This design was run with modified .lib files in place of the original ASAP7 PDK's. Gate delays, capacitances and power were changed (see the excerpt below), so these are not the results of the original ASAP7. The PDK's .lef, .gds and wire RC files are unchanged.

<file path="src/rtl/control_fsm.sv">
// Multi-cycle RV32I sequencing controller: fetch/decode/execute FSM with bus and
// mul/div handshakes, illegal-opcode and bus-timeout traps.
package global_pkg;
    typedef enum logic {
        I_IMM_SRC = 1'b0,
        REG_SRC   = 1'b1
    } sr2_src_t;

    typedef enum logic [2:0] {
        ALU_INPUT = 3'd0,
        U_IMM_SRC = 3'd1,
        AUIPC_SRC = 3'd2,
        LOAD_SRC  = 3'd3,
        PC_SRC    = 3'd4
    } regfile_src_t;

    typedef enum logic [1:0] {
        J_IMM = 2'd0,
        I_IMM = 2'd1,
        B_IMM = 2'd2
    } jmp_target_src_t;

    localparam logic [6:0] OPC_LOAD   = 7'b0000011;
    localparam logic [6:0] OPC_STORE  = 7'b0100011;
    localparam logic [6:0] OPC_OP_IMM = 7'b0010011;
    localparam logic [6:0] OPC_OP     = 7'b0110011;
    localparam logic [6:0] OPC_LUI    = 7'b0110111;
    localparam logic [6:0] OPC_AUIPC  = 7'b0010111;
    localparam logic [6:0] OPC_JAL    = 7'b1101111;
    localparam logic [6:0] OPC_JALR   = 7'b1100111;
    localparam logic [6:0] OPC_BRANCH = 7'b1100011;
endpackage

module control_fsm
    import global_pkg::*;
#(
    parameter int unsigned MEM_TIMEOUT = 16,
    parameter bit          ENABLE_M    = 1'b0
) (
    input  logic          clk,
    input  logic          rst,
    control_fsm_if.master bus
);
    localparam int unsigned OPC_W   = 7;
    localparam int unsigned CNT_W   = (MEM_TIMEOUT > 0) ? $clog2(MEM_TIMEOUT + 1) : 1;
    localparam int unsigned TO_LAST = (MEM_TIMEOUT > 0) ? MEM_TIMEOUT - 1 : 0;

    typedef enum logic [2:0] {
        S_RESET   = 3'd0,
        S_FETCH   = 3'd1,
        S_DECODE  = 3'd2,
        S_EXEC    = 3'd3,
        S_MEM     = 3'd4,
        S_WAIT_MD = 3'd5,
        S_TRAP    = 3'd6
    } state_t;

    state_t           state, state_next;
    logic [OPC_W-1:0] opcode_q;
    logic             f7_q;
    logic [CNT_W-1:0] cnt, cnt_next;
    logic             cnt_inc;
    logic             timeout_hit;

    // Timeout only fires on the last allowed cycle; MEM_TIMEOUT=0 never fires.
    assign timeout_hit = (MEM_TIMEOUT != 32'd0) && (cnt == CNT_W'(TO_LAST));

    always_ff @(posedge clk or posedge rst) begin
        if (rst) begin
            state    <= S_RESET;
            opcode_q <= '0;
            f7_q     <= 1'b0;
            cnt      <= '0;
        end else begin
            state <= state_next;
            cnt   <= cnt_next;
            if (state == S_DECODE) begin
                opcode_q <= bus.opcode;
                f7_q     <= bus.funct7_b0;
            end
        end
    end

    // Counter restarts whenever the state changes.
    always_comb begin
        cnt_next = cnt;
        if (state_next != state) begin
            cnt_next = '0;
        end else if (cnt_inc) begin
            cnt_next = cnt + CNT_W'(1);
        end
    end

    always_comb begin
        state_next         = state;
        cnt_inc            = 1'b0;
        bus.fetch_req      = 1'b0;
        bus.ir_load        = 1'b0;
        bus.mem_req        = 1'b0;
        bus.mem_we         = 1'b0;
        bus.md_start       = 1'b0;
        bus.regfile_wr     = 1'b0;
        bus.pc_wr          = 1'b0;
        bus.jump           = 1'b0;
        bus.illegal        = 1'b0;
        bus.bus_fault      = 1'b0;
        bus.trap           = 1'b0;
        bus.sr2_src        = I_IMM_SRC;
        bus.regfile_src    = ALU_INPUT;
        bus.jmp_target_src = J_IMM;
        bus.state_o        = state;

        if (state == S_EXEC || state == S_MEM || state == S_WAIT_MD) begin
            if (opcode_q == OPC_OP) bus.sr2_src = REG_SRC;
            case (opcode_q)
                OPC_LUI:                         bus.regfile_src = U_IMM_SRC;
                OPC_AUIPC:                       bus.regfile_src = AUIPC_SRC;
                OPC_LOAD:                        bus.regfile_src = LOAD_SRC;
                OPC_JAL, OPC_JALR, OPC_BRANCH:   bus.regfile_src = PC_SRC;
                default:                         ;
            endcase
            case (opcode_q)
                OPC_JALR:   bus.jmp_target_src = I_IMM;
                OPC_BRANCH: bus.jmp_target_src = B_IMM;
                default:    ;
            endcase
        end

        case (state)
            S_RESET: state_next = S_FETCH;

            S_FETCH: begin
                bus.fetch_req = bus.run;
                if (bus.run) begin
                    if (bus.fetch_ack) begin
                        bus.ir_load = 1'b1;
                        state_next  = S_DECODE;
                    end else begin
                        cnt_inc = 1'b1;
                        if (timeout_hit) begin
                            bus.bus_fault = 1'b1;
                            state_next    = S_TRAP;
                        end
                    end
                end
            end

            S_DECODE: state_next = S_EXEC;

            S_EXEC: begin
                case (opcode_q)
                    OPC_OP_IMM, OPC_LUI, OPC_AUIPC: begin
                        bus.regfile_wr = 1'b1;
                        bus.pc_wr      = 1'b1;
                        state_next     = S_FETCH;
                    end
                    OPC_OP: begin
                        if (ENABLE_M && f7_q) begin
                            bus.md_start = 1'b1;
                            state_next   = S_WAIT_MD;
                        end else begin
                            bus.regfile_wr = 1'b1;
                            bus.pc_wr      = 1'b1;
                            state_next     = S_FETCH;
                        end
                    end
                    OPC_JAL, OPC_JALR: begin
                        bus.regfile_wr = 1'b1;
                        bus.jump       = 1'b1;
                        bus.pc_wr      = 1'b1;
                        state_next     = S_FETCH;
                    end
                    OPC_BRANCH: begin
                        bus.pc_wr  = 1'b1;
                        bus.jump   = bus.branch_taken;
                        state_next = S_FETCH;
                    end
                    OPC_LOAD, OPC_STORE: state_next = S_MEM;
                    default: begin
                        bus.illegal = 1'b1;
                        state_next  = S_TRAP;
                    end
                endcase
            end

            // An ack on the timeout cycle completes normally.
            S_MEM: begin
                bus.mem_req = 1'b1;
                bus.mem_we  = (opcode_q == OPC_STORE);
                if (bus.mem_ack) begin
                    bus.pc_wr      = 1'b1;
                    bus.regfile_wr = (opcode_q == OPC_LOAD);
                    state_next     = S_FETCH;
                end else begin
                    cnt_inc = 1'b1;
                    if (timeout_hit) begin
                        bus.bus_fault = 1'b1;
                        state_next    = S_TRAP;
                    end
                end
            end

            S_WAIT_MD: begin
                if (bus.md_done) begin
                    bus.regfile_wr = 1'b1;
                    bus.pc_wr      = 1'b1;
                    state_next     = S_FETCH;
                end
            end

            S_TRAP: bus.trap = 1'b1;

            default: state_next = S_RESET;
        endcase
    end
endmodule

</file>
<file path="src/rtl/control_fsm_if.sv">
// Control/handshake bundle between the sequencing controller and the datapath/bus side.
// master = controller, slave = datapath, memory and mul/div side.
interface control_fsm_if;
    localparam int unsigned OPC_W   = 7;
    localparam int unsigned STATE_W = 3;
    localparam int unsigned SR2_W   = 1;
    localparam int unsigned RFSRC_W = 3;
    localparam int unsigned JTGT_W  = 2;

    logic               run;
    logic [OPC_W-1:0]   opcode;
    logic               funct7_b0;
    logic               branch_taken;
    logic               fetch_req;
    logic               fetch_ack;
    logic               ir_load;
    logic               mem_req;
    logic               mem_we;
    logic               mem_ack;
    logic               md_start;
    logic               md_done;
    logic [SR2_W-1:0]   sr2_src;
    logic [RFSRC_W-1:0] regfile_src;
    logic [JTGT_W-1:0]  jmp_target_src;
    logic               regfile_wr;
    logic               pc_wr;
    logic               jump;
    logic               illegal;
    logic               bus_fault;
    logic               trap;
    logic [STATE_W-1:0] state_o;

    modport master (
        input  run, opcode, funct7_b0, branch_taken, fetch_ack, mem_ack, md_done,
        output fetch_req, ir_load, mem_req, mem_we, md_start, sr2_src, regfile_src,
               jmp_target_src, regfile_wr, pc_wr, jump, illegal, bus_fault, trap, state_o
    );

    modport slave (
        output run, opcode, funct7_b0, branch_taken, fetch_ack, mem_ack, md_done,
        input  fetch_req, ir_load, mem_req, mem_we, md_start, sr2_src, regfile_src,
               jmp_target_src, regfile_wr, pc_wr, jump, illegal, bus_fault, trap, state_o
    );
endinterface

</file>
<file path="src/flat_wrapper.sv">
// flat-port wrapper written by rule: the top's interface ports become plain ports
module control_fsm_flat import global_pkg::*;
#(
    parameter int unsigned MEM_TIMEOUT = 16,
    parameter bit          ENABLE_M    = 1'b0
)
  (clk, rst, bus_run, bus_opcode, bus_funct7_b0, bus_branch_taken, bus_fetch_ack, bus_mem_ack, bus_md_done, bus_fetch_req, bus_ir_load, bus_mem_req, bus_mem_we, bus_md_start, bus_sr2_src, bus_regfile_src, bus_jmp_target_src, bus_regfile_wr, bus_pc_wr, bus_jump, bus_illegal, bus_bus_fault, bus_trap, bus_state_o);
  control_fsm_if bus_i ();
  input  logic clk;
  input  logic rst;
  input wire logic [$bits(bus_i.run)-1:0] bus_run;
  input wire logic [$bits(bus_i.opcode)-1:0] bus_opcode;
  input wire logic [$bits(bus_i.funct7_b0)-1:0] bus_funct7_b0;
  input wire logic [$bits(bus_i.branch_taken)-1:0] bus_branch_taken;
  input wire logic [$bits(bus_i.fetch_ack)-1:0] bus_fetch_ack;
  input wire logic [$bits(bus_i.mem_ack)-1:0] bus_mem_ack;
  input wire logic [$bits(bus_i.md_done)-1:0] bus_md_done;
  output wire logic [$bits(bus_i.fetch_req)-1:0] bus_fetch_req;
  output wire logic [$bits(bus_i.ir_load)-1:0] bus_ir_load;
  output wire logic [$bits(bus_i.mem_req)-1:0] bus_mem_req;
  output wire logic [$bits(bus_i.mem_we)-1:0] bus_mem_we;
  output wire logic [$bits(bus_i.md_start)-1:0] bus_md_start;
  output wire logic [$bits(bus_i.sr2_src)-1:0] bus_sr2_src;
  output wire logic [$bits(bus_i.regfile_src)-1:0] bus_regfile_src;
  output wire logic [$bits(bus_i.jmp_target_src)-1:0] bus_jmp_target_src;
  output wire logic [$bits(bus_i.regfile_wr)-1:0] bus_regfile_wr;
  output wire logic [$bits(bus_i.pc_wr)-1:0] bus_pc_wr;
  output wire logic [$bits(bus_i.jump)-1:0] bus_jump;
  output wire logic [$bits(bus_i.illegal)-1:0] bus_illegal;
  output wire logic [$bits(bus_i.bus_fault)-1:0] bus_bus_fault;
  output wire logic [$bits(bus_i.trap)-1:0] bus_trap;
  output wire logic [$bits(bus_i.state_o)-1:0] bus_state_o;
  assign bus_i.run = bus_run;
  assign bus_i.opcode = bus_opcode;
  assign bus_i.funct7_b0 = bus_funct7_b0;
  assign bus_i.branch_taken = bus_branch_taken;
  assign bus_i.fetch_ack = bus_fetch_ack;
  assign bus_i.mem_ack = bus_mem_ack;
  assign bus_i.md_done = bus_md_done;
  assign bus_fetch_req = bus_i.fetch_req;
  assign bus_ir_load = bus_i.ir_load;
  assign bus_mem_req = bus_i.mem_req;
  assign bus_mem_we = bus_i.mem_we;
  assign bus_md_start = bus_i.md_start;
  assign bus_sr2_src = bus_i.sr2_src;
  assign bus_regfile_src = bus_i.regfile_src;
  assign bus_jmp_target_src = bus_i.jmp_target_src;
  assign bus_regfile_wr = bus_i.regfile_wr;
  assign bus_pc_wr = bus_i.pc_wr;
  assign bus_jump = bus_i.jump;
  assign bus_illegal = bus_i.illegal;
  assign bus_bus_fault = bus_i.bus_fault;
  assign bus_trap = bus_i.trap;
  assign bus_state_o = bus_i.state_o;
  control_fsm #(.MEM_TIMEOUT(MEM_TIMEOUT), .ENABLE_M(ENABLE_M)) u_core (.clk(clk), .rst(rst), .bus(bus_i));
endmodule
</file>
<file path="config.mk">
export PLATFORM = asap7
export DESIGN_NAME = control_fsm_flat
export DESIGN_NICKNAME = d
export VERILOG_FILES = /design/src/rtl/control_fsm.sv /design/src/rtl/control_fsm_if.sv /design/src/flat_wrapper.sv
export SDC_FILE = /design/constraint.sdc
export NUM_CORES = 1
export LEC_CHECK = 0
export BC_NLDM_LIB_FILES = /design/modified/asap7sc7p5t_AO_RVT_FF_nldm_211120.lib /design/modified/asap7sc7p5t_INVBUF_RVT_FF_nldm_220122.lib /design/modified/asap7sc7p5t_OA_RVT_FF_nldm_211120.lib /design/modified/asap7sc7p5t_SIMPLE_RVT_FF_nldm_211120.lib /design/modified/asap7sc7p5t_SEQ_RVT_FF_nldm_220123.lib
export BUFFER_PORTS_ARGS = -buffer_cell BUFx4_ASAP7_75t_R
export CORE_UTILIZATION = 45
export CORNER = BC
export CTS_CLUSTER_DIAMETER = 8
export DETAILED_ROUTE_END_ITERATION = 16
export PLACE_DENSITY = 0.73
export SYNTH_ARGS = -nofsm -noshare
export SYNTH_HDL_FRONTEND = slang
export SYNTH_SLANG_ARGS = --single-unit
export TNS_END_PERCENT = 50
</file>
<file path="constraint.sdc">
# times in ps, capacitances in fF
create_clock -name clk -period 210 [get_ports clk]
set_clock_uncertainty 20 [all_clocks]
set_input_delay 31.5 -clock clk [delete_from_list [all_inputs] [get_ports clk]]
set_output_delay 31.5 -clock clk [all_outputs]
set_load 5 [all_outputs]
</file>
<file path="asap7_excerpts/config.mk">
# Some lines of asap7/config.mk
# The design's config.mk overrides what is set with ?=.
export DONT_USE_CELLS          = *x1p*_ASAP7* *xp*_ASAP7*
export DONT_USE_CELLS          += SDF* ICG*
export IO_PLACER_H             ?= M4
export IO_PLACER_V             ?= M5
export MIN_ROUTING_LAYER       ?= M2
export MIN_CLK_ROUTING_LAYER   ?= M4
export MAX_ROUTING_LAYER       ?= M7
</file>
<file path="asap7_excerpts/tech.lef">
# Some lines of asap7/lef/asap7_tech_1x_201209.lef
LAYER M2
  TYPE ROUTING ;
  DIRECTION HORIZONTAL ;
  WIDTH 0.018 ;
  PITCH 0.045 0.036 ;
END M2
LAYER M3
  TYPE ROUTING ;
  DIRECTION VERTICAL ;
  PITCH 0.036 ;
  WIDTH 0.018 ;
END M3
LAYER M4
  TYPE ROUTING ;
  DIRECTION HORIZONTAL ;
  PITCH 0.048 ;
  WIDTH 0.024 ;
END M4
LAYER M5
  TYPE ROUTING ;
  DIRECTION VERTICAL ;
  PITCH 0.048 ;
  WIDTH 0.024 ;
END M5
LAYER M6
  TYPE ROUTING ;
  DIRECTION HORIZONTAL ;
  PITCH 0.064 ;
  WIDTH 0.032 ;
END M6
LAYER M7
  TYPE ROUTING ;
  DIRECTION VERTICAL ;
  PITCH 0.064 ;
  WIDTH 0.032 ;
  TYPE ROUTING ;
  DIRECTION VERTICAL ;
END M7
# Some lines of asap7/lef/asap7sc7p5t_28_R_1x_220121a.lef
SITE asap7sc7p5t
  CLASS CORE ;
  SIZE 0.054 BY 0.270 ;
END asap7sc7p5t
</file>
<file path="asap7_excerpts/setRC.tcl">
# Some lines of asap7/setRC.tcl
# kohm/um and fF/um, for estimates until the routed wires are extracted.
set_layer_rc -layer M2 -resistance 4.62311E-02 -capacitance 1.84542E-01
set_layer_rc -layer M3 -resistance 3.63251E-02 -capacitance 1.53955E-01
set_layer_rc -layer M4 -resistance 2.03083E-02 -capacitance 1.89434E-01
set_layer_rc -layer M5 -resistance 1.93005E-02 -capacitance 1.71593E-01
set_layer_rc -layer M6 -resistance 1.18619E-02 -capacitance 1.76146E-01
set_layer_rc -layer M7 -resistance 1.25311E-02 -capacitance 1.47030E-01
set_wire_rc -signal -resistance 3.23151E-02 -capacitance 1.73323E-01
set_wire_rc -clock -resistance 5.13971E-02 -capacitance 1.44549E-01
</file>
<file path="asap7_excerpts/modified/cells.lib">
/* modified .lib (not the original values) */
/* Excerpt of the modified library that the flow read. It holds, for a selection of cell families,
   the type with the most instances after synthesis of run 1. Some cells of the worst setup path
   after layout of run 1 are included. Some of that path's arcs have their delay table, with only
   the index points near the path's slews and loads. The other tables are samples, cut to their
   first index points. All files have the units and conditions of the first. Other cells, attributes
   and tables are omitted. */
/* /design/modified/asap7sc7p5t_AO_RVT_FF_nldm_211120.lib (modified) */
library (asap7sc7p5t_AO_RVT_FF_nldm_211120) {
  delay_model : table_lookup;
  capacitive_load_unit (1,ff);
  leakage_power_unit : "1pW";
  time_unit : "1ps";
  voltage_unit : "1V";
  input_threshold_pct_fall : 50;
  input_threshold_pct_rise : 50;
  nom_voltage : 0.77;
  output_threshold_pct_fall : 50;
  output_threshold_pct_rise : 50;
  slew_lower_threshold_pct_fall : 10;
  slew_lower_threshold_pct_rise : 10;
  slew_upper_threshold_pct_fall : 90;
  slew_upper_threshold_pct_rise : 90;
  lu_table_template (delay_template_7x7_x1) {
    variable_1 : input_net_transition;
    variable_2 : total_output_net_capacitance;
  }
  cell (AO21x1_ASAP7_75t_R) {
    area : 0.08748;
    leakage_power () {
      value : 45.1083;
    }
    pin (Y) {
      direction : output;
      function : "(A1 * A2) + (B)";
    }
    pin (A1) {
      direction : input;
      capacitance : 0.78741;
    }
    pin (A2) {
      direction : input;
      capacitance : 0.8054;
    }
    pin (B) {
      direction : input;
      capacitance : 0.805768;
    }
  }
  cell (AO21x2_ASAP7_75t_R) {
    area : 0.10206;
    pin (Y) {
      direction : output;
      function : "(A1 * A2) + (B)";
      timing () {
        related_pin : "A1";
        timing_sense : positive_unate;
        timing_type : combinational;
        cell_fall (delay_template_7x7_x1) {
          index_1 ("5, 10");
          index_2 ("1.44, 2.88");
          values ( \
            "18.6867, 21.3515", \
            "20.1883, 22.849" \
          );
        }
      }
    }
    pin (A1) {
      direction : input;
      capacitance : 0.786936;
    }
    pin (A2) {
      direction : input;
      capacitance : 0.807159;
    }
    pin (B) {
      direction : input;
      capacitance : 0.80748;
    }
  }
}
/* /design/modified/asap7sc7p5t_INVBUF_RVT_FF_nldm_220122.lib (modified) */
library (asap7sc7p5t_INVBUF_RVT_FF_nldm_211120) {
  lu_table_template (delay_template_7x7_x1) {
    variable_1 : input_net_transition;
    variable_2 : total_output_net_capacitance;
  }
  cell (BUFx2_ASAP7_75t_R) {
    area : 0.0729;
    leakage_power () {
      value : 37.4008;
    }
    pin (Y) {
      direction : output;
      function : "A";
    }
    pin (A) {
      direction : input;
      capacitance : 0.779007;
    }
  }
  cell (BUFx6f_ASAP7_75t_R) {
    area : 0.1458;
    pin (Y) {
      direction : output;
      function : "A";
      timing () {
        related_pin : "A";
        timing_sense : positive_unate;
        timing_type : combinational;
        cell_fall (delay_template_7x7_x1) {
          index_1 ("5, 10, 20");
          index_2 ("2.88, 5.76, 11.52");
          values ( \
            "9.67954, 11.0332, 13.308", \
            "11.093, 12.4368, 14.7284", \
            "13.6457, 15.0103, 17.2599" \
          );
        }
      }
    }
    pin (A) {
      direction : input;
      capacitance : 1.79977;
    }
  }
  cell (INVx1_ASAP7_75t_R) {
    area : 0.04374;
    leakage_power () {
      value : 23.8098;
    }
    pin (Y) {
      direction : output;
      function : "!A";
      timing () {
        related_pin : "A";
        timing_sense : negative_unate;
        timing_type : combinational;
        cell_rise (delay_template_7x7_x1) {
          index_1 ("5, 10");
          index_2 ("0.72, 1.44, 2.88");
          values ( \
            "6.79544, 9.37931, 14.439", \
            "8.72925, 11.5796, 16.6164" \
          );
        }
      }
    }
    pin (A) {
      direction : input;
      capacitance : 0.765762;
    }
  }
}
/* /design/modified/asap7sc7p5t_OA_RVT_FF_nldm_211120.lib (modified) */
library (asap7sc7p5t_OA_RVT_FF_nldm_211120) {
  lu_table_template (delay_template_7x7_x1) {
    variable_1 : input_net_transition;
    variable_2 : total_output_net_capacitance;
  }
  power_lut_template (power_template_7x7_x1) {
    variable_1 : input_transition_time;
    variable_2 : total_output_net_capacitance;
  }
  cell (OA211x2_ASAP7_75t_R) {
    area : 0.11664;
    pin (Y) {
      direction : output;
      function : "(A1 * B * C) + (A2 * B * C)";
      timing () {
        related_pin : "A2";
        timing_sense : positive_unate;
        timing_type : combinational;
        cell_fall (delay_template_7x7_x1) {
          index_1 ("10, 20");
          index_2 ("1.44, 2.88");
          values ( \
            "26.1488, 29.2414", \
            "29.5445, 32.6374" \
          );
        }
      }
    }
    pin (A1) {
      direction : input;
      capacitance : 0.676458;
    }
    pin (A2) {
      direction : input;
      capacitance : 0.713024;
    }
    pin (B) {
      direction : input;
      capacitance : 0.546271;
    }
    pin (C) {
      direction : input;
      capacitance : 0.559076;
    }
  }
  cell (OA21x2_ASAP7_75t_R) {
    area : 0.10206;
    leakage_power () {
      value : 73.4037;
    }
    pin (Y) {
      direction : output;
      function : "(A1 * B) + (A2 * B)";
      internal_power () {
        related_pin : "B";
        when : "(!A1 * A2)";
        rise_power (power_template_7x7_x1) {
          index_1 ("5, 10, 20");
          index_2 ("1.44, 2.88");
          values ( \
            "0.139293, 0.145739", \
            "0.135508, 0.141526", \
            "0.132457, 0.136764" \
          );
        }
      }
    }
    pin (A1) {
      direction : input;
      capacitance : 0.772946;
    }
    pin (A2) {
      direction : input;
      capacitance : 0.810612;
    }
    pin (B) {
      direction : input;
      capacitance : 0.795401;
    }
  }
}
/* /design/modified/asap7sc7p5t_SIMPLE_RVT_FF_nldm_211120.lib (modified) */
library (asap7sc7p5t_SIMPLE_RVT_FF_nldm_250407) {
  lu_table_template (delay_template_7x7) {
    variable_1 : input_net_transition;
    variable_2 : total_output_net_capacitance;
  }
  power_lut_template (power_template_7x7) {
    variable_1 : input_transition_time;
    variable_2 : total_output_net_capacitance;
  }
  cell (AND3x1_ASAP7_75t_R) {
    area : 0.08748;
    cell_leakage_power : 23.8585;
    leakage_power () {
      value : 23.8585;
    }
    pin (Y) {
      direction : output;
      function : "(A * B * C)";
      internal_power () {
        related_pin : "C";
        rise_power (power_template_7x7) {
          index_1 ("5, 10");
          index_2 ("0.72, 1.44");
          values ( \
            "0.246245, 0.252932", \
            "0.238984, 0.245599" \
          );
        }
      }
    }
    pin (A) {
      direction : input;
      capacitance : 0.731721;
    }
    pin (B) {
      direction : input;
      capacitance : 0.685941;
    }
    pin (C) {
      direction : input;
      capacitance : 0.722867;
    }
  }
  cell (AND4x1_ASAP7_75t_R) {
    area : 0.10206;
    pin (Y) {
      direction : output;
      function : "(A * B * C * D)";
      timing () {
        related_pin : "C";
        timing_sense : positive_unate;
        timing_type : combinational;
        cell_fall (delay_template_7x7) {
          index_1 ("20, 40");
          index_2 ("1.44, 2.88");
          values ( \
            "17.7517, 21.2398", \
            "21.7674, 25.3228" \
          );
        }
      }
    }
    pin (A) {
      direction : input;
      capacitance : 0.736501;
    }
    pin (B) {
      direction : input;
      capacitance : 0.687522;
    }
    pin (C) {
      direction : input;
      capacitance : 0.685564;
    }
    pin (D) {
      direction : input;
      capacitance : 0.705663;
    }
  }
  cell (NAND2x1_ASAP7_75t_R) {
    area : 0.08748;
    cell_leakage_power : 48.195;
    leakage_power () {
      value : 48.195;
    }
    pin (Y) {
      direction : output;
      function : "(!A) + (!B)";
      timing () {
        related_pin : "A";
        timing_sense : negative_unate;
        timing_type : combinational;
        cell_rise (delay_template_7x7) {
          index_1 ("5, 10");
          index_2 ("0.72, 1.44, 2.88");
          values ( \
            "8.99573, 11.3184, 15.8332", \
            "10.897, 13.2335, 17.7791" \
          );
        }
      }
    }
    pin (A) {
      direction : input;
      capacitance : 0.981872;
    }
    pin (B) {
      direction : input;
      capacitance : 0.9833;
    }
  }
  cell (NOR2x1_ASAP7_75t_R) {
    area : 0.08748;
    cell_leakage_power : 27.5237;
    leakage_power () {
      value : 27.5237;
    }
    pin (Y) {
      direction : output;
      function : "(!A * !B)";
    }
    pin (A) {
      direction : input;
      capacitance : 0.980496;
    }
    pin (B) {
      direction : input;
      capacitance : 0.993771;
    }
  }
  cell (NOR2x2_ASAP7_75t_R) {
    area : 0.1458;
    pin (Y) {
      direction : output;
      function : "(!A * !B)";
      timing () {
        related_pin : "A";
        timing_sense : negative_unate;
        timing_type : combinational;
        cell_fall (delay_template_7x7) {
          index_1 ("20, 40, 80");
          index_2 ("2.88, 5.76");
          values ( \
            "20.9622, 27.1895", \
            "27.0617, 35.1418", \
            "35.1812, 45.8137" \
          );
        }
      }
    }
    pin (A) {
      direction : input;
      capacitance : 1.89748;
    }
    pin (B) {
      direction : input;
      capacitance : 2.00392;
    }
  }
  cell (OR2x2_ASAP7_75t_R) {
    area : 0.08748;
    cell_leakage_power : 77.9633;
    leakage_power () {
      value : 77.9633;
    }
    pin (Y) {
      direction : output;
      function : "(A) + (B)";
      timing () {
        related_pin : "A";
        timing_sense : positive_unate;
        timing_type : combinational;
        cell_rise (delay_template_7x7) {
          index_1 ("5, 10, 20");
          index_2 ("1.44, 2.88, 5.76");
          values ( \
            "11.9983, 13.9768, 17.4645", \
            "13.3093, 15.2826, 18.7769", \
            "15.7802, 17.7534, 21.2384" \
          );
        }
      }
    }
    pin (A) {
      direction : input;
      capacitance : 0.769319;
    }
    pin (B) {
      direction : input;
      capacitance : 0.766536;
    }
  }
  cell (TIEHIx1_ASAP7_75t_R) {
    area : 0.04374;
    cell_leakage_power : 0.588095;
    leakage_power () {
      value : 0.588095;
    }
    pin (H) {
      direction : output;
      function : "1";
    }
  }
  cell (XNOR2x2_ASAP7_75t_R) {
    area : 0.16038;
    cell_leakage_power : 66.377;
    leakage_power () {
      value : 66.377;
    }
    pin (Y) {
      direction : output;
      function : "(A * B) + (!A * !B)";
      timing () {
        related_pin : "A";
        timing_sense : non_unate;
        timing_type : combinational;
        cell_rise (delay_template_7x7) {
          index_1 ("5, 10");
          index_2 ("1.44, 2.88");
          values ( \
            "18.4544, 20.4724", \
            "19.4827, 21.5055" \
          );
        }
      }
    }
    pin (A) {
      direction : input;
      capacitance : 0.952371;
    }
    pin (B) {
      direction : input;
      capacitance : 0.892619;
    }
  }
}
/* /design/modified/asap7sc7p5t_SEQ_RVT_FF_nldm_220123.lib (modified) */
library (asap7sc7p5t_SEQ_RVT_FF_nldm_220123) {
  lu_table_template (delay_template_7x7) {
    variable_1 : input_net_transition;
    variable_2 : total_output_net_capacitance;
  }
  power_lut_template (passive_power_template_7x1) {
    variable_1 : input_transition_time;
  }
  cell (DFFASRHQNx1_ASAP7_75t_R) {
    area : 0.37908;
    leakage_power () {
      value : 93.4288;
    }
    pin (QN) {
      direction : output;
      function : "IQN";
      timing () {
        related_pin : "CLK";
        timing_sense : non_unate;
        timing_type : rising_edge;
        cell_rise (delay_template_7x7) {
          index_1 ("10, 20");
          index_2 ("2.88, 5.76");
          values ( \
            "40.6584, 48.883", \
            "42.9599, 51.1871" \
          );
        }
      }
    }
    pin (CLK) {
      direction : input;
      capacitance : 0.518247;
      internal_power () {
        when : "(!D * !RESETN * !SETN * !QN)";
        rise_power (passive_power_template_7x1) {
          index_1 ("5, 10, 20");
          values ( \
            "0.29436, 0.290101, 0.285975" \
          );
        }
      }
    }
    pin (D) {
      direction : input;
      capacitance : 0.642132;
    }
    pin (RESETN) {
      direction : input;
      capacitance : 0.826996;
    }
    pin (SETN) {
      direction : input;
      capacitance : 1.19939;
    }
    ff (IQN,IQNN) {
      clear : "!SETN";
      clocked_on : "CLK";
      next_state : "!D";
      preset : "!RESETN";
    }
  }
}
</file>
(results with the modified .lib)
# Use of the excerpt's cells after synthesis of run 1
synth_cell_usage:
  columns: ["cell_type", "n", "total_area_um2"]
  rows:
  - ["DFFASRHQNx1", 15, 5.686]
  - ["AND3x1", 14, 1.225]
  - ["OA21x2", 13, 1.327]
  - ["AO21x1", 9, 0.787]
  - ["NAND2x1", 9, 0.787]
  - ["INVx1", 8, 0.350]
  - ["AND4x1", 7, 0.714]
  - ["XNOR2x2", 5, 0.802]
  - ["NOR2x1", 5, 0.437]
  - ["OR2x2", 4, 0.350]
  - ["BUFx2", 4, 0.292]
  - ["OA211x2", 3, 0.350]
  - ["NOR2x2", 2, 0.292]
  - ["BUFx6f", 1, 0.146]
  - ["AO21x2", 1, 0.102]
  - ["TIEHIx1", 1, 0.044]
  - ["other types (17)", 33, 3.441]
  - ["all cells", 134, 17.132]

# Cell delays on the worst setup path of the routed design of run 1
# Loads are pin plus wire capacitance. Wire resistance can move a delay away from a plain table lookup.
layout_path_start:
  kind: "flip-flop to output port"
  launch_clock_arrival_ps: 26.6
layout_arcs:
  columns: ["cell_type", "pins", "edges", "wire_delay_in_ps", "input_transition_ps", "fanout", "output_load_fF", "arc_delay_ps"]
  rows:
  - ["DFFASRHQNx1", "CLK to QN", "rise to rise", 0.0, 16.3, 2, 2.93, 42.2]
  - ["NOR2x2", "A to Y", "rise to fall", 0.2, 23.8, 5, 4.10, 24.7]
  - ["AND4x1", "C to Y", "fall to fall", 0.7, 29.1, 2, 2.31, 21.6]
  - ["OA211x2", "A2 to Y", "fall to fall", 0.2, 14.2, 1, 0.94, 26.5]
  - ["AO21x1", "B to Y", "fall to fall", 0.1, 10.9, 1, 1.01, 18.3]
  - ["AO21x2", "A1 to Y", "fall to fall", 0.1, 9.2, 1, 1.90, 20.7]
  - ["BUFx6f", "A to Y", "fall to fall", 0.2, 10.1, 1, 5.20, 11.9]
layout_path_end:
  t_arrival_ps: 194.5
  required_ps: 158.5
  path_slack_ps: -36.0

(results with the modified .lib)
==> results of run 1 <==
-- worst min path at each step --
stage / from / end / slack (ps) / cells past startpoint
after CTS: bus_opcode[3] / u_core.opcode_q[3] / 3 / 2
after global placement: bus_opcode[1] / u_core.opcode_q[1] / 34 / 2
after floorplan: bus_opcode[2] / u_core.opcode_q[2] / 19 / 1
after detailed placement: bus_opcode[6] / u_core.opcode_q[6] / 34 / 2
after global routing: bus_opcode[6] / u_core.opcode_q[6] / 2 / 2
final: bus_opcode[6] / u_core.opcode_q[6] / 4 / 2
-- placed cells by master (no fill, tap or decap) --
cell type	n
AO32x2	1
AO221x1	2
TIEHIx1	15
BUFx5	6
NAND2x1	9
AND5x1	1
AND3x4	5
BUFx3	40
AOI21x1	2
BUFx6f	10
INVx3	1
XNOR2x2	5
AND3x2	1
AO21x1	8
BUFx4	20
INVx4	2
AND2x2	5
OA211x2	3
AND4x1	6
OAI21x1	1
TIELOx1	1
NOR2x2	3
OR4x1	1
INVx1	9
AND2x4	1
OR3x1	3
AND3x1	9
INVx2	2
OA21x2	13
DFFASRHQNx1	15
AND4x2	7
OR2x2	4
AO211x2	1
NOR3x1	1
BUFx2	3
NOR2x1	4
AO21x2	2
-- per-stage QoR --
| stage | TNS, ps | std cells |
|---|---|---|
| floorplan | -132 | 148 |
| global placement | -164 | 252 |
| detailed placement | -200 | 252 |
| CTS | -412 | 264 |
| global route | -536 | 266 |
| finish | -438 | 266 |
-- final cells by class --
cell class | count | share of cell area (%)
Clock buffer | 3 | 0.803
Multi-Input combinational cell | 98 | 40.0
Tap cell | 44 | 4.71
Timing Repair Buffer | 76 | 28.3
Inverter | 13 | 2.62
Tie cell | 16 | 2.57
Clock inverter | 1 | 0.161
Sequential cell | 15 | 20.9
-- repair_timing --
item | in CTS | in global routing
pin swaps | 19 | 7
hold buffers | 0 | 0
setup endpoints to repair | 20 | 20
setup buffers | 8 | 2
resized for setup | 34 | 2
-- flip-flops by register name (all words and copies together) (netlist names) --
name	count
u_core.opcode_q	7
u_core.cnt	5
u_core.bus.state_o	3
-- kinds of logic (layout without fill, tap and decap cells) --
kind of cell | count (synthesis) | after routing | share of synthesized area (%)
other cells | 2 | 16 | 0.511
xor+xnor | 5 | 5 | 4.68
flops | 15 | 15 | 33.2
simple gates | 60 | 60 | 33.7
compound gates | 33 | 33 | 20.9
buf+inv | 19 | 93 | 7.06
-- metal layers --
layer / share of wire (%) / wire, um / GRT usage, %
M5: 3.7 / 15 / 2.86
M7: 0 / 0 / 0
M6: 0 / 0 / 0
M3: 53 / 212 / 17.3
M2: 35 / 141 / 16.4
M4: 7.7 / 31 / 2.41
-- worst max-delay path, cell delays in order, from the launching register on --
cell	delay (ps)
DFFASRHQNx1	42
NOR2x2	25
AND4x1	22
OA211x2	27
AO21x1	18
AO21x2	21
BUFx6f	12
-- report_power, final --
group	total (mW)	switching [mW]	internal, mW	leakage (nW)
clock	0.0566	0.0360	0.0205	0.0680
sequential	0.171	0.0383	0.133	0.833
combinational	0.733	0.380	0.353	7.61
==> out/metrics.cfg, run 1 <==
[power]
leakage_nw = 8.51
p_per_area_nw_per_um2 = 35300
ir_worst_vdd_mv = 8.43
total_power_mw = 0.961

[cells_and_area]
finish.utilization_pct = 75.1
stdcell_area_um2 = 27.2
num_antenna_cells = 0
final_nets = 238
seq_area_um2 = 5.69
nFillCells = 181
drive_gt1_share_pct = 60.8
multiInputGateArea_um2 = 10.9
areaGrowthSynthToFinish_pct = 58.9

[setup_path]
critPathKind = flop to output pin
end_kind = output pin
worst_ep_arrival_time_ps = 195
crit_start = u_core.opcode_q[1]
rr_worst_depth = 7
setup.worst_path.end = bus_regfile_wr
timing.rr.start = u_core.opcode_q[0]
r2r_setup_slack_ps = -27
r2r_end = u_core.cnt[1]
crit_fanout = 5
crit_path_start_kind = flop
required_ps = 159

[sta]
hold_viol_final = 0
rsz0062_at_grt = true
max_slew_margin_pct = 60.7
setup_viol = 19
maxClockFrequency_ghz = 4.06
worst_slack_ps = -36.0
holdWs_ps = 3.73
period_minus_slack_ps = 246
maxSlewViolCount = 0
worstMarginPinSlew_ps = 126
timing.final.crit_share_pct = 117

[synthesis]
ys_seq_elements = 15
ys.flop_type = DFFASRHQNx1
synth_top_cell_by_area = DFFASRHQNx1
postSynthCellCount = 134
yosysUniqueCellTypes = 33
synth_common_cells = DFFASRHQNx1 (15), AND3x1 (14), OA21x2 (13)
synth_area_per_cell_um2 = 0.128
synth.top_cell.area_share_pct = 33.2
netlist_area_um2 = 17.1
async_reset_ff_share_pct = 100
yosysMostFrequentCell = DFFASRHQNx1
ys_seq_area_share_pct = 33.2
synthTopCellsByArea = DFFASRHQNx1 (33%), OA21x2 (7.7%), AND3x1 (7.1%), XNOR2x2 (4.7%), AO21x1 (4.6%)
ys_warn_count = 1

[cts]
cts_buffer_depth = 2
htreeDepth = 1
cts_tree = done
cts_root_buffer = BUFx2
clock-sinks = 15
clock_latency_ps = 27
cts_buffers = 3
path_clk_slew_ps = 17

[routing]
dr.pass1.iters = 2
via_count = 1571
drtAntennaViolNets = 0
drt_iter0_drc = 32
drt-wirelength-per-cell_um = 1.51
viasPerCell = 5.91
drcViolationCount = 0
wirelength_um = 402

[status]
status = finished with violations
violations = negative setup slack

[placed_design]
gp_congestion = 0.479
placed_cell_area_um2 = 25.1
dp_slack_ps = -22.3
numPortBuffers = 32
hpwl_um = 321

[floorplan]
dieArea_um2 = 66.7
io-pin-count = 35
start_util_pct = 47.3
core_um2 = 36.2
die_h_um = 8.17
die_w_um = 8.17
rows = 22

[global_routing]
track_usage_pct = 8.02
grt_pass1_wl_um = 694
grt_pass1_vias = 1583
grt_max_degree = 16
grt_overflow = 0

[run]
drv_cap = 0

[min_path]
worstHoldPathType = input pin to flop

(Power assumes the default switching activity.)
==> inputs of run 2 (changes only) <==
Settings changed: PLACE_DENSITY 0.73 to 0.71, SETUP_SLACK_MARGIN set to 5.0.
Clock period 210 ps to 259 ps, I/O delays scaled along.
(results with the modified .lib)
==> out/metrics.cfg, run 2 (synthesis results as in run 1) <==
[status]
status = complete, no violations

[cells_and_area]
final_common_cell = BUFx4
fin_cells = 240  ; -9.8%
most-common-layout-cells = BUFx4 (30), BUFx3 (17), DFFASRHQNx1 (15), TIEHIx1 (15), OA21x2 (13)
drive_gt1_share_pct = 54.6  ; -6.2 points
areaGrowthSynthToFinish_pct = 40.8
num_antenna_cells = 0  ; unchanged
finish.utilization_pct = 66.5  ; -8.6 points
largest_register_ffs = 7  ; unchanged
regMostFlops = u_core.opcode_q
final_nets = 212  ; -11%

[placed_design]
dp_slack_ps = 19.7  ; +42.1 ps
dpl.cell_count = 228  ; -9.5%
hpwl_um = 286  ; -11%
numPortBuffers = 32  ; unchanged
gp_congestion = 0.483  ; +0.84%

[global_routing]
grt_pass1_vias = 1433  ; -9.5%
grt_pass1_wl_um = 611  ; -12%
track_usage_pct = 6.91  ; -1.1 points
grt_max_degree = 16  ; unchanged
grt_overflow = 0  ; unchanged

[floorplan]
dieArea_um2 = 66.7  ; unchanged
rows = 22  ; unchanged
die_h_um = 8.17  ; unchanged
io-pin-count = 35  ; unchanged
start_util_pct = 47.3  ; unchanged
core_um2 = 36.2  ; unchanged
die_w_um = 8.17  ; unchanged

[cts]
htreeDepth = 1  ; unchanged
clock-sinks = 15  ; unchanged
path_clk_slew_ps = 18  ; about the same
cts_root_buffer = BUFx2
cts_buffer_depth = 2  ; unchanged
cts_tree = done
clock_latency_ps = 28  ; about the same
cts_buffers = 3  ; unchanged

[routing]
m2Wirelength_um = 136  ; -3.5%
via_count = 1469  ; -6.5%
drtAntennaViolNets = 0  ; unchanged
routed-wl-m4_um = 23  ; -26%
route.m3.wl_um = 195  ; -8.0%
viasPerCell = 6.12  ; +3.6%
drt-wirelength-per-cell_um = 1.54  ; +2.0%
wirelength_um = 370  ; -8.0%
drcViolationCount = 0  ; unchanged
dr.pass1.iters = 3  ; +1
drt_iter0_drc = 36  ; +13%

[power]
p_per_area_nw_per_um2 = 27700  ; -22%
ir_worst_vdd_mv = 6.39  ; -24%
leakage_nw = 7.06  ; -17%

[sta]
worst_slack_ps = 4.36  ; +40.4 ps
period_minus_slack_ps = 255
timing.final.crit_share_pct = 98.3
maxSlewViolCount = 0  ; unchanged
rsz0062_at_grt = true
max_slew_margin_pct = 60.6  ; -0.091 points
setup_viol = 0  ; -19
hold_viol_final = 0  ; unchanged
maxClockFrequency_ghz = 3.93
worstMarginPinSlew_ps = 126  ; +0.290 ps
holdWs_ps = 10.1  ; +6.41 ps
fin_setup_tns_ps = 0  ; +438 ps

[setup_path]
crit_fanout = 5  ; unchanged
crit_chain = BUFx3, BUFx3, NAND2x1, OR4x1, NOR2x1, AO211x2, OA211x2, AND4x2
crit_path_start_kind = flop
cp_common_cell = BUFx3
required_ps = 255  ; +96 ps
cp_slowest_stage_delay_ps = 51  ; +9 ps
critPathKind = flop to flop
worst_ep_arrival_time_ps = 250  ; +56 ps
cp_slowest_cell = DFFASRHQNx1
end_kind = flop

[run]
drv_cap = 0  ; unchanged

[min_path]
worstHoldPathType = input pin to flop

==> run 2: cell count changes in the layout (fill, tap and decap cells not counted), sizes merged <==
cell,change
BUF,-26
==> run 2: worst paths after layout <==
check	start	to	slack (ps)	depth (start not counted)
setup / recovery	u_core.bus.state_o[2]	u_core.cnt[0]	4	8
hold / removal	bus_opcode[2]	u_core.opcode_q[2]	10	2
setup reg to reg	u_core.bus.state_o[2]	u_core.cnt[0]	4	8
hold reg to reg	u_core.opcode_q[1]	u_core.opcode_q[1]	30	2
max in group asynchronous	rst	u_core.bus.state_o[1]	173	2
min in group asynchronous	rst	u_core.opcode_q[6]	29	2
==> run 2: what timing repair did <==
action,in CTS,in global routing
resized for setup,6,4
pin swaps,5,2
endpoints found under the setup margin,5,11
hold buffers,0,0
setup buffers,7,1
==> run 2: area by class of cell <==
class	count	area [um^2]
fill	229	12.1
multi-input combinational	98	10.6
timing repair buffer	50	4.90
tap	44	1.28
clock buffer	3	0.219
sequential	15	5.69
clock inverter	1	0.0583
inverter	13	0.685
tie	16	0.700
==> run 2: critical path: cells and delay by family, from the launching register on <==
family          cells  cell delay, ps
compound gates      2              54
buf+inv             2              29
flops               1              51
simple gates        4              85
==> run 2: metrics by stage <==
step | total power [mW] | cell area, um^2
5_1_grt | 0.690 | 24.1
3_5_place_dp | 0.576 | 22.6
2_1_floorplan | 0.475 | 17.7
4_1_cts | 0.654 | 23.8
6_report | 0.667 | 24.1
3_3_place_gp | 0.572 | 22.6
==> run 2: layer usage <==
layer	vias to the layer above	part of all wire (%)	track usage (%)
M5	0	4.1	2.40
M3	64	53	14.6
M2	803	37	14.4
M4	21	6.2	2.17
M7	-	0	0
M1	581	-	-
M6	0	0	0
==> run 2: power by group <==
part	total, mW	leakage (nW)	internal, mW	switching, mW
Sequential	0.147	0.833	0.108	0.0390
Clock	0.0477	0.0799	0.0169	0.0308
Combinational	0.472	6.15	0.204	0.269
==> inputs of run 3 (changes only) <==
Settings changed: ABC_AREA set to 1, PLACE_DENSITY 0.71 to 0.75.
Clock period 259 ps to 320 ps, I/O delays scaled along.
(results with the modified .lib)
==> out/metrics.cfg, run 3 <==
[floorplan]
start_util_pct = 46.3  ; -0.96 points
die_w_um = 8.35  ; +2.2%
die_h_um = 8.35  ; +2.2%
core_um2 = 39.2  ; +8.2%
dieArea_um2 = 69.8  ; +4.5%
rows = 23  ; +4.5%
io-pin-count = 35  ; unchanged

[setup_path]
crit_path_start_kind = flop
critPathKind = flop to output pin
required_ps = 252  ; -3 ps
end_kind = output pin
cp_common_cell = NAND2x1
cp_slowest_cell = DFFASRHQNx1
crit_start = u_core.opcode_q[2]
timing.rr.start = u_core.bus.state_o[0]
critPathTopFamily = simple AND/OR/NAND/NOR gates
crit_chain = NAND2x2, NOR2x2, NAND2x1, NAND3x1, OAI21x1, NAND2x1, AO21x1, BUFx4
critPathBufInv = 1  ; -1
crit_fanout = 4  ; -1
worst_ep_arrival_time_ps = 238  ; -12 ps
cp_slowest_stage_delay_ps = 48  ; -3 ps

[synthesis]
async_reset_ff_share_pct = 100  ; unchanged
synthTopCellsByArea = DFFASRHQNx1 (31%), NAND2x2 (7.2%), NAND2x1 (5.8%), NOR2x1 (5.8%), AO21x1 (5.3%)
synth_area_per_cell_um2 = 0.128  ; about the same
ys.flop_type = DFFASRHQNx1
ys_warn_count = 1  ; unchanged
netlist_area_um2 = 18.2  ; +6.0%
synth.top_cell.area_share_pct = 31.3  ; -1.9 points
postSynthCellCount = 142  ; +6.0%
synth_common_cells = DFFASRHQNx1 (15), INVx1 (15), NAND2x1 (12), NOR2x1 (12), AO21x1 (11)
synth_top_cell_by_area = DFFASRHQNx1
ys_seq_area_share_pct = 31.3  ; -1.9 points
yosysUniqueCellTypes = 35  ; +6.1%
ys_seq_elements = 15  ; unchanged

[placed_design]
gp_congestion = 0.500  ; +3.4%
numPortBuffers = 32  ; unchanged
dp_slack_ps = 43.1  ; +23.3 ps
hpwl_um = 284  ; -0.84%

[cells_and_area]
final_common_cell = BUFx4
nFillCells = 218  ; -4.8%
multiInputGateArea_um2 = 11.1  ; +4.7%
final_nets = 210  ; -0.94%
drive_gt1_share_pct = 42.3  ; -12 points
seq_area_um2 = 5.69  ; unchanged
areaGrowthSynthToFinish_pct = 31.3
most-common-layout-cells = BUFx4 (32), INVx1 (16), DFFASRHQNx1 (15), TIEHIx1 (15)
finish.utilization_pct = 60.8  ; -5.7 points
num_antenna_cells = 0  ; unchanged
regMostFlops = u_core.opcode_q
largest_register_ffs = 7  ; unchanged

[global_routing]
grt_overflow = 0  ; unchanged
grt_max_degree = 16  ; unchanged
track_usage_pct = 6.29  ; -0.61 points
grt_pass1_wl_um = 568  ; -7.0%
grt_pass1_vias = 1298  ; -9.4%

[routing]
routed-wl-m4_um = 26  ; +13%
drtAntennaViolNets = 0  ; unchanged
m2Wirelength_um = 123  ; -9.6%
dr.pass1.iters = 2  ; -1
viasPerCell = 5.59  ; -8.6%
wirelength_um = 332  ; -10%
via_count = 1342  ; -8.6%
drcViolationCount = 0  ; unchanged
route.m3.wl_um = 171  ; -12%
drt_iter0_drc = 29  ; -19%
drt-wirelength-per-cell_um = 1.38  ; -10%

[sta]
fin_setup_tns_ps = 0  ; unchanged
timing.final.crit_share_pct = 95.5
maxSlewViolCount = 0  ; unchanged
setup_viol = 0  ; unchanged
max_slew_margin_pct = 61.2  ; +0.55 points
worstMarginPinSlew_ps = 124  ; -1.76 ps
hold_viol_final = 0  ; unchanged
maxClockFrequency_ghz = 3.27
period_minus_slack_ps = 306
worst_slack_ps = 14.3  ; +9.91 ps
rsz0062_at_grt = true

[cts]
clock-sinks = 15  ; unchanged
clock_latency_ps = 27  ; about the same
cts_buffers = 3  ; unchanged
cts_root_buffer = BUFx2
cts_tree = done
path_clk_slew_ps = 16  ; -2 ps
htreeDepth = 1  ; unchanged
cts_buffer_depth = 2  ; unchanged

[power]
leakage_nw = 7.39  ; +4.6%
p_per_area_nw_per_um2 = 16800  ; -39%
ir_worst_vdd_mv = 4.33  ; -32%

[min_path]
worstHoldPathType = input pin to flop
hp-start = bus_opcode[1]

[status]
status = complete, no violations

[run]
drv_cap = 0  ; unchanged

[run 3: area by class of cell]
type                    instances  share of cell area [%]
clock inverters                 1                   0.183
repair buffers                 37                    15.5
inverters                      21                    4.52
multi-input cells             101                    46.5
tie cells                      16                    2.93
well taps                      46                    5.62
clock buffers                   3                   0.917
flip-flops and latches         15                    23.8
[run 3: logic make-up (layout without fill, tap and decap cells)]
group	count (synthesis)	after routing	synth area share [%]
simple gates	73	73	42.9
buf+inv	24	62	7.22
compound gates	22	22	12.8
flops	15	15	31.3
xor+xnor	6	6	5.38
other cells	2	16	0.482
[run 3: power by group]
part | internal (mW) | total (mW) | switching [mW]
Sequential | 0.0800 | 0.116 | 0.0359
Clock | 0.0135 | 0.0370 | 0.0235
Combinational | 0.102 | 0.249 | 0.147
Total | 0.195 | 0.401 | 0.206
[run 3: per-layer routing]
layer,part of all wire [%],GRT usage [%]
M6,0,0
M4,7.8,1.81
M2,37,13.5
M5,3.6,2.35
M7,0,0
M3,52,13.0
[run 3: metrics by stage]
stage                     area [um^2]  std cells  hold slack [ps]  power (mW)
final                            23.9        240             18.2       0.401
after global routing             23.9        240             17.3       0.418
after CTS                        23.4        235             17.8       0.389
after detailed placement         23.2        231             36.6       0.351
after global placement           23.2        231             35.8       0.348
after floorplan                  18.8        156             33.3       0.310
[run 3: what timing repair did]
action / CTS / global route
hold buffers: 0 / 0
setup endpoints to repair: 0 / 3
gates resized for setup: 0 / 0
setup buffers: 0 / 5
[run 3: worst paths after layout]
kind,to,slack [ps],cells after the start
worst max register to register,u_core.cnt[3],54,8
worst min register to register,u_core.cnt[3],36,2
worst max-delay path,bus_pc_wr,14,8
min in group asynchronous,u_core.opcode_q[0],37,2
worst min-delay path,u_core.opcode_q[1],18,2
max in group asynchronous,u_core.opcode_q[6],224,2
